$ cat config.mk
export PLATFORM = asap7
export DESIGN_NAME = voq_out_sched
export DESIGN_NICKNAME = d
export VERILOG_FILES = /design/src/rtl/voq_out_sched.sv
export SDC_FILE = /design/constraint.sdc
export NUM_CORES = 1
export LEC_CHECK = 0
export ABC_AREA = 1
export BUFFER_PORTS_ARGS = -buffer_cell BUFx2_ASAP7_75t_R
export CELL_PAD_IN_SITES_DETAIL_PLACEMENT = 0
export CELL_PAD_IN_SITES_GLOBAL_PLACEMENT = 1
export CORE_MARGIN = 1
export CORE_UTILIZATION = 30
export CORNER = TC
export CTS_CLUSTER_DIAMETER = 25
export DETAILED_ROUTE_END_ITERATION = 7
export GPL_TIMING_DRIVEN = 0
export PLACE_DENSITY = 0.71
export SLEW_MARGIN = 20
export SYNTH_ARGS = -nofsm -noshare
export SYNTH_HDL_FRONTEND = slang
export SYNTH_SLANG_ARGS = --single-unit
$ cat constraint.sdc
# times in ps, capacitances in fF
create_clock -name clk -period 410 [get_ports clk]
set_clock_uncertainty 20 [all_clocks]
set_input_delay 82 -clock clk [delete_from_list [all_inputs] [get_ports clk]]
set_output_delay 82 -clock clk [all_outputs]
set_load 1 [all_outputs]
$ cat src/rtl/voq_out_sched.sv
// -----------------------------------------------------------------------------
// voq_out_sched
//
// Output-side scheduler for one egress port, placed directly downstream of a
// bank of NUM_VOQ voq instances. It mirrors each VOQ's occupancy, picks a
// non-empty VOQ round-robin, pulses that VOQ's read_req_i for one cycle,
// captures the pointer it returns one cycle later, and offers the pointer
// (tagged with its source index) to the egress reader on valid/ready.
//
// Ports
//   clk              system clock
//   rst              asynchronous, active-high reset
//   voq_enq_i        copy of each VOQ's write_req_i (mirror counter input)
//   voq_rd_req_o     one-hot read_req_i to the granted VOQ (REQ cycle only)
//   voq_ptr_i        each VOQ's ptr_o
//   voq_ptr_valid_i  each VOQ's ptr_valid_o
//   out_ptr_o        dequeued pointer
//   out_src_o        index of the VOQ that supplied out_ptr_o
//   out_valid_o      out_ptr_o / out_src_o valid
//   out_ready_i      egress accepts when high together with out_valid_o
//   err_o            sticky: a granted VOQ returned ptr_valid low
//   grant_cnt_o      (VOQ_SCHED_STATS_EN only) per-VOQ 16-bit wrapping count
//                    of completed output handshakes
//
// Build option
//   VOQ_SCHED_STATS_EN  adds grant_cnt_o and its counters.
//
// ADDR_W and VOQ_DEPTH default to the system values of mem_pkg::ADDR_W and
// voq_pkg::VOQ_DEPTH; the integrating level overrides them from those packages.
// -----------------------------------------------------------------------------
module voq_out_sched #(
   parameter int NUM_VOQ   = 4,
   parameter int ADDR_W    = 12,
   parameter int VOQ_DEPTH = 8,
   parameter int SRC_W     = $clog2(NUM_VOQ)
) (
   input  logic                           clk,
   input  logic                           rst,
   input  logic [NUM_VOQ-1:0]             voq_enq_i,
   output logic [NUM_VOQ-1:0]             voq_rd_req_o,
   input  logic [NUM_VOQ-1:0][ADDR_W-1:0] voq_ptr_i,
   input  logic [NUM_VOQ-1:0]             voq_ptr_valid_i,
   output logic [ADDR_W-1:0]              out_ptr_o,
   output logic [SRC_W-1:0]               out_src_o,
   output logic                           out_valid_o,
   input  logic                           out_ready_i,
   output logic                           err_o
`ifdef VOQ_SCHED_STATS_EN
   ,
   output logic [NUM_VOQ-1:0][15:0]       grant_cnt_o
`endif
);

   localparam int CNT_W = $clog2(VOQ_DEPTH + 1);

   typedef enum logic [1:0] {
      S_IDLE,
      S_REQ,
      S_CAPT,
      S_HOLD
   } state_t;

   state_t             state_q, state_d;
   logic [SRC_W-1:0]   grant_q;
   logic [SRC_W-1:0]   rr_last_q;
   logic [SRC_W-1:0]   pick;
   logic [SRC_W-1:0]   idx;
   logic               any_elig;
   logic               load_grant;
   logic [NUM_VOQ-1:0] elig;
   logic [CNT_W-1:0]   cnt_q [NUM_VOQ];
   logic [CNT_W-1:0]   cnt_d [NUM_VOQ];
   logic               acc_wr;

   // Read request is decoded from state so an asynchronous reset removes it
   // in the same instant, without waiting for a clock.
   assign voq_rd_req_o = (state_q == S_REQ) ? (NUM_VOQ'(1) << grant_q) : '0;

   // Mirror occupancy: a write is dropped only when full and not read in the
   // same cycle, exactly as the VOQ itself behaves.
   always_comb begin
      // NOTE: every variable written here gets a value before any branch, so
      // no path leaves one unassigned and no latch is inferred.
      acc_wr = 1'b0;
      for (int i = 0; i < NUM_VOQ; i++) begin
         cnt_d[i] = cnt_q[i];
         elig[i]  = (cnt_q[i] != '0);
         acc_wr   = voq_enq_i[i] && ((cnt_q[i] < CNT_W'(VOQ_DEPTH)) || voq_rd_req_o[i]);
         if (acc_wr && !voq_rd_req_o[i]) begin
            cnt_d[i] = cnt_q[i] + CNT_W'(1);
         end else if (!acc_wr && voq_rd_req_o[i]) begin
            cnt_d[i] = cnt_q[i] - CNT_W'(1);
         end
      end
   end

   // NOTE: the counter array is reset because arbitration reads it on the
   // first cycle after reset; it is a handful of flops, not a RAM.
   always_ff @(posedge clk or posedge rst) begin
      if (rst) begin
         for (int i = 0; i < NUM_VOQ; i++) begin
            cnt_q[i] <= '0;
         end
      end else begin
         for (int i = 0; i < NUM_VOQ; i++) begin
            cnt_q[i] <= cnt_d[i];
         end
      end
   end

   // Round-robin: first eligible index after rr_last, wrapping.
   always_comb begin
      pick     = rr_last_q;
      idx      = rr_last_q;
      any_elig = 1'b0;
      for (int k = 1; k <= NUM_VOQ; k++) begin
         idx = SRC_W'((int'(rr_last_q) + k) % NUM_VOQ);
         if (!any_elig && elig[idx]) begin
            any_elig = 1'b1;
            pick     = idx;
         end
      end
   end

   always_comb begin
      state_d    = state_q;
      load_grant = 1'b0;
      case (state_q)
         S_IDLE: begin
            if (any_elig) begin
               load_grant = 1'b1;
               state_d    = S_REQ;
            end
         end
         S_REQ:  state_d = S_CAPT;
         S_CAPT: state_d = voq_ptr_valid_i[grant_q] ? S_HOLD : S_IDLE;
         S_HOLD: begin
            // HOLD is only entered with out_valid_o set, so out_ready_i alone
            // marks the handshake here.
            if (out_ready_i) begin
               if (any_elig) begin
                  load_grant = 1'b1;
                  state_d    = S_REQ;
               end else begin
                  state_d = S_IDLE;
               end
            end
         end
         default: state_d = S_IDLE;
      endcase
   end

   // NOTE: state is updated with non-blocking assignments so every register
   // here samples the values from before this edge, independent of order.
   always_ff @(posedge clk or posedge rst) begin
      if (rst) begin
         state_q     <= S_IDLE;
         grant_q     <= '0;
         rr_last_q   <= SRC_W'(NUM_VOQ - 1);
         out_ptr_o   <= '0;
         out_src_o   <= '0;
         out_valid_o <= 1'b0;
         err_o       <= 1'b0;
      end else begin
         state_q <= state_d;
         if (load_grant) begin
            grant_q   <= pick;
            rr_last_q <= pick;
         end
         if (state_q == S_CAPT) begin
            if (voq_ptr_valid_i[grant_q]) begin
               out_ptr_o   <= voq_ptr_i[grant_q];
               out_src_o   <= grant_q;
               out_valid_o <= 1'b1;
            end else begin
               err_o <= 1'b1;
            end
         end
         if ((state_q == S_HOLD) && out_ready_i) begin
            out_valid_o <= 1'b0;
         end
      end
   end

`ifdef VOQ_SCHED_STATS_EN
   always_ff @(posedge clk or posedge rst) begin
      if (rst) begin
         grant_cnt_o <= '0;
      end else if (out_valid_o && out_ready_i) begin
         grant_cnt_o[out_src_o] <= grant_cnt_o[out_src_o] + 16'd1;
      end
   end
`endif

endmodule
# Word level (Yosys, flattened, before mapping)
# Index checks and enable logic that the tools add are counted.
# totals
ff_bits	38
input_bits	59
out_inout_bits	20
word_cells	125
# op_classes
n_addsub	12
n_lt_le_gt_ge	9
eq_ne	5
shifts	1
mux	40
bitwise	1
n_reduce_logical	46
# ops
op	n
4-bit two-way mux	9
12-bit binary-select mux with 2-bit select	1
4-bit by 1-bit adder with 4-bit output, second input constant	4
1-bit logical AND	16
4-bit < comparator, second input constant	4
4-bit nonzero test	4
4-bit by 1-bit subtractor with 4-bit output, second input constant	4
2-bit by 3-bit < comparator with 1-bit output, second input constant	5
1-bit two-way mux	15
2-bit two-way mux	7
12-bit two-way mux	1
2-bit nonzero test	6
1-bit logical NOT	11
1-bit binary-select mux with 2-bit select	5
2-bit one-hot mux with 4 select lines	1
2-bit AND reduction	4
2-bit by 1-bit adder with 2-bit output, second input constant	2
2-bit adder, second input constant	2
2-bit equality test, second input constant	2
1-bit logical OR	4
2-bit inequality test, second input constant	2
1-bit by 2-bit left shift with 4-bit output, first input constant	1
2-bit by 1-bit equality test with 1-bit output, second input constant	1
2-bit logical NOT	1
other kinds (2)	2

# Logic depth before layout (Yosys ltp)
# Gate-level depths: netlist (run 1).
# logic_depth
word_depth	16
ltp_mapped	10

# Worst setup path after synthesis (run 1)
# OpenSTA, ideal clock, no wires.
# synth_path
path_kind	register to register
start	reg state_q[1]
end	reg cnt_q[7] (netlist name)
setup_ps	21.1
arrival_ps	255.0
path_slack_ps	114.0
stages_incl_launch_ff	8
path_buffers	0
synth_period_minus_slack_ps	296.0
path_cell_list	DFFASRHQNx1 > INVx2 > NOR2x1 > AO21x1 > MAJx2 > OR3x1 > AND2x2 > NOR2x1
# synth_via
elab_chain_cells	7
elab_cells_between_ends	10
cone_classes	1 x eq/ne; 2 x mux; 7 x reduce/logical
# synth_rtl
element	line_no	rtl
start, declared	63	state_t state_q, state_d;
start signal, assigned	165	state_q <= state_d;
2-bit by 1-bit equality test with 1-bit output (*)	77	assign voq_rd_req_o = (state_q == S_REQ) ? (NUM_VOQ'(1) << grant_q) : '0;
4-bit two-way mux (*)	77	
1-bit logical OR	88	acc_wr = voq_enq_i[i] && ((cnt_q[i] < CNT_W'(VOQ_DEPTH)) || voq_rd_req_o[i]);
1-bit logical AND	88	
1-bit logical NOT	91	end else if (!acc_wr && voq_rd_req_o[i]) begin
1-bit logical AND	91	
2-bit nonzero test (no line)	-	
end signal, assigned by index	106	cnt_q[i] <= cnt_d[i];
end, declared	71	logic [CNT_W-1:0] cnt_q [NUM_VOQ];
# Mark *: on every way between the ends. The rest lies on a longest branch, timed or not.
# A chain may end at the register's enable or synchronous reset.

# Worst setup path in the final report (run 1)
# layout_path
start	reg grant_q[0]
end	out voq_rd_req_o[2]
# layout_via
elab_chain_cells	2
# layout_rtl
element	line_no	rtl
start, declared	64	logic [SRC_W-1:0] grant_q;
start signal, assigned	167	grant_q <= pick;
1-bit by 2-bit left shift with 4-bit output	77	
4-bit two-way mux	77	
end, declared	40	output logic [NUM_VOQ-1:0] voq_rd_req_o,
# No other way between the ends.

==> results by group, run 1 <==
Route
  • Via count: 3,032
  • Pre-antenna DRT Iters: 2
  • Initial DRC Count: 29
  • Final ANT Viol Nets: 0
  • Vias/cell: ~5.9
  • WL/cell: 1.65 um
  • DRT Wirelength: about 850 um
  • DRC violations left: 0

Synthesis
  • Seq cells post-synth: 38
  • Mapped Cells: just over 300
  • Prevailing post-synth register cell: DFFASRHQNx1
  • Syn Std Cell Area: between 40 and 50 um^2
  • Area contributors post-synth: DFFASRHQNx1, NAND2x1, OAI21x1
  • Syn avg cell area: ~0.13 um^2
  • Synth Warn #: 1
  • Count leader, synth: NAND2x1
  • Top cells by count, synth: NAND2x1, INVx1, DFFASRHQNx1, OAI21x1, NOR2x1
  • Post-synth ARST share: 100%
  • Post-synth top area share: a little over a third
  • Post-synth top area cell: DFFASRHQNx1
  • Netlist cell types: 30
  • Sequential cell area fraction in the yosys report: 35.6%

Clock tree
  • Post-CTS Setup Inserts: 0
  • Clock Root Buffer: BUFx4
  • Sink Count: 38
  • CTS-repair resized insts: 0
  • Clock buffer depth: 2
  • CTS HTree Levels: 2
  • # hold bufs at CTS: 0
  • Worst-path clk slew: 23 ps
  • CTS tree: built
  • Worst skew pair latency: between 50 and 60 ps
  • CTS Buf Count: 5

Final layout
  • Layout cell share with drive strength beyond 1: approximately a third
  • Final nets: between 400 and 500
  • Flip-flop and latch area: around 14 um^2
  • Fillers: 694
  • Diodes inserted: 0
  • Final Cell Area: about 51 um^2
  • Multi-input gate area: 22.6 um^2
  • Synth-to-layout area growth: 27.2%

Timing
  • Fin. Hold Viols: 0
  • Post-layout min period: 375 ps
  • Slew margin rel.: a little over two thirds
  • RSZ-0062 raised after global routing: no
  • Setup ws final: about 35 ps
  • Final Max Slew Viols: 0
  • Setup TNS: 0 ps
  • Fmax: approximately 2.7 GHz
  • Endpoints failing setup: 0
  • Hold_ws: roughly 23 ps
  • Final worst path period share: between 90% and 100%
  • Tightest Pin Transition: 96.6 ps

GRT
  • GR Overflow Total: 0
  • Gr usage total: under 10%
  • Vias in the first global route: 2,938
  • Pin count of the biggest net entering global routing: 21
  • First-pass GRT wire length: around 1.4 mm

Power and ir drop
  • Leakage power: ~33 nW
  • P per Cell Area: between 15,000 and 20,000 nW/um^2
  • VDD IR-drop max: between 3000 and 4000 uV

Placed design
  • Port bufs: slightly below 80
  • Dpl cell area: roughly 51 um^2
  • GP Congestion: between 0.5 and 0.6
  • HPWL after DPL: roughly 690 um
  • Pre-CTS setup slack: 90.0 ps

Floorplanning
  • Die X: 13.6 um
  • Die Y: 13.6 um
  • Effective utilization at floorplan: between 30 and 40%
  • Row Count: 42
  • Io pins: 79
  • Die area: about 190 um^2
  • Core area: approximately 130 um^2

Job
  • Max-Cap Viols: 0

Worst setup path
  • Worst endpoint data arrival time: roughly 270 ps
  • Critical Path RT: ~310 ps
  • Crit start category: flop
  • CP Max Fanout: 10
  • Nature of the critical path endpoint: output port
  • Crit Path Category: reg -> out

Min path
  • Hold Crit Class: in -> async

Status
  • Outcome: complete, no violations
[worst max-delay path, cell delays in order (launching register included)]
cell	delay [ps]
DFFASRHQNx1	73
INVx2	24
NOR2x1	32
BUFx2	42
AND2x2	25
BUFx2	19
[final timing paths]
kind,startpoint,to,slack [ps],cells past startpoint
max reg2reg,state_q[1],cnt_q[15],90,7
min in group clk,out_ptr_o[8],out_ptr_o[8],35,1
max in group asynchronous,rst,out_src_o[0],282,3
min reg2reg,out_ptr_o[8],out_ptr_o[8],35,1
min,rst,cnt_q[13],23,2
max,grant_q[0],voq_rd_req_o[2],35,5
[cells by family (layout without fill, tap and decap cells)]
| kind of cell | Yosys count | in the layout | share of synthesized area (%) |
|---|---|---|---|
| adders and majority gates | 3 | 3 | 0.973 |
| other | 1 | 38 | 0.108 |
| buffers and inverters | 61 | 148 | 8.36 |
| AOI/OAI and AO/OA | 85 | 85 | 25.5 |
| xor gates and xnor gates | 15 | 15 | 5.94 |
| and+or+nand+nor | 103 | 103 | 23.5 |
| DFF | 38 | 38 | 35.6 |
[metrics by stage]
stage	util (%)	total power [mW]	instances
6_report	39.3	0.914	514
5_1_grt	39.3	0.959	514
2_1_floorplan	-	0.751	343
4_1_cts	39.3	0.922	514
3_5_place_dp	38.5	0.843	506
3_3_place_gp	38.3	0.837	505
[sequential cells by signal, indices dropped and copies added (netlist names)]
signal and count:
cnt_q 16, out_ptr_o 12, grant_q 2, out_src_o 2
rr_last_q 2, state_q 2, err_o 1, out_valid_o 1
[cell usage in the layout, fill, tap and decap left out, types with 12 or more instances in the layout]
master	count
INVx1	44
BUFx2	85
NAND2x1	51
NOR2x1	22
AO221x1	12
XOR2x2	15
AO22x1	13
DFFASRHQNx1	38
OAI21x1	35
TIEHIx1	38
[per-layer routing]
layer,part of all wire [%],up-vias,wire [um],global-route usage [%]
M2,38,1618,325,12.5
M4,10,44,85,1.66
M1,-,1212,-,-
M6,0,0,0,0
M3,46,158,393,11.4
M7,0,-,0,0
M5,5.0,0,42,2.54
[power by group]
part | internal (mW) | switching, mW | total (mW) | leakage, nW
clock | 0.0427 | 0.0364 | 0.0791 | 1.21
combinational | 0.255 | 0.328 | 0.583 | 25.3
sequential | 0.193 | 0.0584 | 0.252 | 6.68
[cell type report]
type	instances	area share, %
plain buffers	8	1.53
clock buffers	8	1.87
inverters	53	5.07
multi-input cells	206	44.0
flip-flops and latches	38	28.0
well taps	84	4.76
tie cells	38	3.23
repair buffers	79	11.6
Note: power is estimated with default switching activity, not from simulation.
==> run 2: changes to the inputs <==
PLACE_DENSITY = 0.65   (was 0.71)
==> results by group, run 2 (same netlist as run 1, synthesis figures left out) <==
Status
  • Outcome: complete, no violations

Worst setup path
  • Max stage delay on crit path: 73 ps (about the same)
  • FF-to-FF setup slack: 88 ps (-2 ps)
  • Crit start category: flop
  • CP max stage cell: DFFASRHQNx1
  • Most frequent cell on the critical path: BUFx2
  • Critical path cell sequence: INVx2, NOR2x1, BUFx2, AND2x2, BUFx2
  • CP Max Fanout: 10 (unchanged)
  • Crit Path Category: reg -> out
  • Nature of the critical path endpoint: output port
  • Critical Path RT: 308 ps (about the same)
  • Worst endpoint data arrival time: 273 ps (about the same)

Job
  • Max-Cap Viols: 0 (unchanged)

GRT
  • Pin count of the biggest net entering global routing: 21 (unchanged)
  • GR Overflow Total: 0 (unchanged)
  • Global routing usage on M3: 11.1% (-0.24 points)
  • Gr usage total: 5.91% (+0.17 points)
  • First-pass GRT wire length: 1.38 mm (+1.3%)
  • GR peak layer: M2
  • Vias in the first global route: 2,940 (+0.068%)
  • M2 usage: 13.8% (+1.2 points)
  • GR M4 Demand/Resource: 1.71% (+0.044 points)

Route
  • DRC violations left: 0 (unchanged)
  • DRT Wirelength: 859 um (+1.5%)
  • Final ANT Viol Nets: 0 (unchanged)
  • Vias/cell: 5.87 (-0.43%)
  • Via count: 3,019 (-0.43%)
  • Initial DRC Count: 40 (+38%)
  • Pre-antenna DRT Iters: 3 (+1)
  • WL/cell: 1.67 um (+1.5%)

Timing
  • Hold_ws: 23.1 ps (+0.392 ps)
  • Final Max Slew Viols: 0 (unchanged)
  • Endpoints failing setup: 0 (unchanged)
  • Fmax: 2.67 GHz (about the same)
  • Post-layout min period: 375 ps (-0.153 ps)
  • Fin. Hold Viols: 0 (unchanged)
  • RSZ-0062 raised after global routing: no
  • Setup TNS: 0 ps (unchanged)
  • Final worst path period share: 91.5% (about the same)
  • Slew margin rel.: 68.5% (-1.4 points)
  • Tightest Pin Transition: 101 ps (+4.34 ps)

Floorplanning
  • Die area: 185 um^2 (unchanged)
  • Die Y: 13.6 um (unchanged)
  • Row Count: 42 (unchanged)
  • Die X: 13.6 um (unchanged)
  • Io pins: 79 (unchanged)
  • Core area: 131 um^2 (unchanged)
  • Effective utilization at floorplan: 30.9% (unchanged)

Power and ir drop
  • Clk pwr share: 8.8% (about the same)
  • Switching pwr: 424 uW (+0.45%)
  • Leakage power: 33.3 nW (+0.10%)
  • Internal: 490 uW (-0.26%)
  • Sequential power share: 27.5% (about the same)
  • Combinational Power Share: 63.7% (about the same)
  • Sw frac: 46.4% (+0.18 points)
  • P per Cell Area: 17,800 nW/um^2 (about the same)
  • VDD IR-drop max: 4410 uV (+12%)

Placed design
  • Port bufs: 78 (unchanged)
  • HPWL after DPL: 701 um (+2.1%)
  • GP Congestion: 0.571 (+2.0%)

Clock tree
  • Worst skew pair latency: 57 ps (about the same)
  • CTS Buf Count: 5 (unchanged)
  • CTS tree: built
  • Worst-path clk slew: 24 ps (about the same)
  • Post-CTS Setup Inserts: 0 (unchanged)
  • Clock Root Buffer: BUFx4
  • CTS-repair resized insts: 0 (unchanged)
  • # hold bufs at CTS: 0 (unchanged)
  • Clock buffer depth: 2 (unchanged)
  • CTS HTree Levels: 2 (unchanged)
  • Sink Count: 38 (unchanged)

Final layout
  • Commonest non-fill, non-tap cells in the layout: BUFx2, NAND2x1, INVx1
  • Top reg by flops: cnt_q
  • Fin util: 39.3% (about the same)
  • Synth-to-layout area growth: 27.2% (about the same)
  • Largest register FFs: 16 (unchanged)
  • Diodes inserted: 0 (unchanged)
  • Commonest non-fill, non-tap cell in the layout: BUFx2
  • Layout cell share with drive strength beyond 1: 32.3% (unchanged)
  • Final nets: 488 (unchanged)
  • Regs by FF count: cnt_q x16, out_ptr_o x12

Min path
  • Hold Crit Class: in -> async
[run 2: cell types whose count changed in the layout (fill, tap and decap cells not counted)]
cell   before  now
BUFx2      85   84
INVx4       2    3
[run 2: worst paths after layout]
kind	startpoint	to	cells after the start
setup reg to reg	state_q[1]	cnt_q[15]	7
max in group asynchronous	rst	rr_last_q[0]	3
setup / recovery	grant_q[0]	voq_rd_req_o[2]	5
min in group clk	out_ptr_o[4]	out_ptr_o[4]	1
hold / removal	rst	cnt_q[15]	2
hold reg to reg	out_ptr_o[4]	out_ptr_o[4]	1
[run 2: stage by stage]
| stage | std cells | area [um^2] | setup WS, ps | power [mW] |
|---|---|---|---|---|
| after floorplan | 343 | 42.1 | 114 | 0.751 |
| after global placement | 505 | 50.2 | 91.8 | 0.838 |
| after detailed placement | 506 | 50.5 | 90.5 | 0.843 |
| after CTS | 514 | 51.5 | 31.3 | 0.924 |
| after global routing | 514 | 51.5 | 21.9 | 0.960 |
| final | 514 | 51.5 | 35.0 | 0.914 |
[run 2: area by class of cell]
type | count | area [um^2]
Fill cell | 716 | 79.6
Multi-Input combinational cell | 206 | 22.6
Sequential cell | 38 | 14.4
Timing Repair Buffer | 79 | 5.95
Inverter | 53 | 2.61
Tap cell | 84 | 2.45
Tie cell | 38 | 1.66
Clock buffer | 7 | 0.889
Buffer | 8 | 0.787
Clock inverter | 1 | 0.0875
[run 2: per-layer routing]
metal | wire length, um | part of all wire (%) | vias to the layer above
M4 | 68 | 7.9 | 44
M2 | 370 | 43 | 1637
M5 | 42 | 4.9 | 0
M7 | 0 | 0 | -
M1 | - | - | 1212
M6 | 0 | 0 | 0
M3 | 377 | 44 | 126
[run 2: power by group through the flow]
stage | Sequential (mW) | Clock, mW | Combinational, mW
floorplan | 0.250 | 0 | 0.501
global placement | 0.255 | 0 | 0.583
detailed placement | 0.256 | 0 | 0.587
CTS | 0.252 | 0.0829 | 0.589
global route | 0.257 | 0.0862 | 0.618
finish | 0.252 | 0.0806 | 0.582
[run 2: critical path: cells and delay by family (launching register included)]
family        cells  cell delay, ps
simple gates      2              57
flops             1              73
buf+inv           3              85
==> run 3: changes to the inputs <==
MAX_ROUTING_LAYER = M5   (was not set)
==> results by group, run 3 (same netlist as run 1, synthesis figures left out) <==
Status
  • Outcome: complete, no violations

Worst setup path
  • Most frequent cell on the critical path: BUFx2
  • Nature of the critical path endpoint: output port
  • R2R Path Start: state_q[1]
  • Crit start category: flop
  • CP max stage cell: DFFASRHQNx1
  • Reg2Reg Depth: 7 (unchanged)
  • Critical path cell sequence: INVx2, NOR2x1, BUFx2, AND2x2, BUFx2
  • CP Launch Point: grant_q[0]
  • Reg2Reg Capture Point: cnt_q[15]
  • CP Max Fanout: 10 (unchanged)
  • Max stage delay on crit path: 73 ps (about the same)
  • Critical Path RT: 308 ps (about the same)
  • FF-to-FF setup slack: 88 ps (about the same)
  • Crit Path Category: reg -> out
  • Worst endpoint data arrival time: 272 ps (about the same)
  • Crit path to: voq_rd_req_o[2]

Min path
  • Hold Crit Class: in -> async

Clock tree
  • CTS Buf Count: 5 (unchanged)
  • Clock Root Buffer: BUFx4
  • Worst-path clk slew: 24 ps (about the same)
  • Sink Count: 38 (unchanged)
  • Clock buffer depth: 2 (unchanged)
  • CTS tree: built
  • CTS HTree Levels: 2 (unchanged)
  • Post-CTS Setup Inserts: 0 (unchanged)
  • Worst skew pair latency: 57 ps (about the same)
  • CTS-repair resized insts: 0 (unchanged)
  • # hold bufs at CTS: 0 (unchanged)

GRT
  • Global routing usage on M3: 11.3% (+0.12 points)
  • Pin count of the biggest net entering global routing: 21 (unchanged)
  • GR M4 Demand/Resource: 1.82% (+0.11 points)
  • Vias in the first global route: 2,920 (-0.68%)
  • GR Overflow Total: 0 (unchanged)
  • GR peak layer: M2
  • M2 usage: 13.7% (-0.10 points)
  • First-pass GRT wire length: 1.38 mm (+0.51%)
  • Gr usage total: 7.70% (+1.8 points)

Route
  • DRT Wirelength: 855 um (-0.47%)
  • DRC violations left: 0 (unchanged)
  • WL/cell: 1.66 um (-0.47%)
  • Final ANT Viol Nets: 0 (unchanged)
  • Initial DRC Count: 43 (+7.5%)
  • Pre-antenna DRT Iters: 4 (+1)
  • Via count: 2,985 (-1.1%)
  • Vias/cell: 5.81 (-1.1%)

Timing
  • Final Max Slew Viols: 0 (unchanged)
  • RSZ-0062 raised after global routing: no
  • Endpoints failing setup: 0 (unchanged)
  • Tightest Pin Transition: 100 ps (-0.464 ps)
  • Fin. Hold Viols: 0 (unchanged)
  • Post-layout min period: 374 ps (-0.628 ps)
  • Fmax: 2.67 GHz (+0.17%)
  • Setup TNS: 0 ps (unchanged)
  • Slew margin rel.: 68.6% (+0.15 points)
  • Final worst path period share: 91.3% (-0.15 points)

Final layout
  • Top reg by flops: cnt_q
  • Layout cell share with drive strength beyond 1: 32.3% (unchanged)
  • Final nets: 488 (unchanged)
  • Diodes inserted: 0 (unchanged)
  • Largest register FFs: 16 (unchanged)
  • Synth-to-layout area growth: 27.2% (unchanged)
  • Fin util: 39.3% (unchanged)
  • Commonest non-fill, non-tap cell in the layout: BUFx2
  • Regs by FF count: cnt_q x16, out_ptr_o x12
  • Commonest non-fill, non-tap cells in the layout: BUFx2, NAND2x1, INVx1

Floorplanning
  • Die X: 13.6 um (unchanged)
  • Die area: 185 um^2 (unchanged)
  • Row Count: 42 (unchanged)
  • Core area: 131 um^2 (unchanged)
  • Effective utilization at floorplan: 30.9% (unchanged)
  • Die Y: 13.6 um (unchanged)
  • Io pins: 79 (unchanged)

Job
  • Max-Cap Viols: 0 (unchanged)

Placed design
  • Port bufs: 78 (unchanged)
  • HPWL after DPL: 701 um (unchanged)
  • GP Congestion: 0.617 (+7.9%)

Power and ir drop
  • VDD IR-drop max: 4400 uV (about the same)
  • Leakage power: 33.3 nW (unchanged)
  • P per Cell Area: 17,800 nW/um^2 (about the same)
## run 3: final cells by class
| cell class | count | area (um^2) |
|---|---|---|
| fill | 716 | 79.6 |
| multi-input combinational | 206 | 22.6 |
| sequential | 38 | 14.4 |
| timing repair buffer | 79 | 5.95 |
| inverter | 53 | 2.61 |
| tap | 84 | 2.45 |
| tie | 38 | 1.66 |
| clock buffer | 7 | 0.889 |
| buffer | 8 | 0.787 |
| clock inverter | 1 | 0.0875 |
## run 3: how the worst min path moves through the flow
stage	to	slack [ps]	cells after the start
3_3_place_gp	out_ptr_o[7]	36	1
5_1_grt	cnt_q[15]	23	2
2_1_floorplan	out_ptr_o[10]	35	1
6_report	cnt_q[15]	23	2
4_1_cts	out_ptr_o[4]	23	2
3_5_place_dp	out_ptr_o[6]	37	1
## run 3: per-stage QoR
step                      worst slack, ps  instance area, um^2  std cells  hold slack [ps]  total power, mW
after CTS                            31.3                 51.5        514             23.4            0.924
after global routing                 21.9                 51.5        514             22.6            0.960
after detailed placement             90.4                 50.5        506             36.6            0.843
final                                35.6                 51.5        514             23.0            0.914
after floorplan                       114                 42.1        343             34.9            0.751
after global placement               91.8                 50.2        505             36.2            0.838
## run 3: where the power goes
group / switching, mW / total [mW] / internal [mW]
registers: 0.0583 / 0.252 / 0.193
logic: 0.327 / 0.582 / 0.255
clock network: 0.0390 / 0.0805 / 0.0415
## run 3: routing by layer
layer | wire length [um] | share of wire [%]
M5 | 38 | 4.4
M7 | 0 | 0
M4 | 70 | 8.2
M3 | 378 | 44
M6 | 0 | 0
M2 | 367 | 43
## run 3: critical path, delay by kind of cell (launching register included)
family                 cells  cell delay (ps)
DFF                        1               73
buffers and inverters      3               85
and+or+nand+nor            2               57
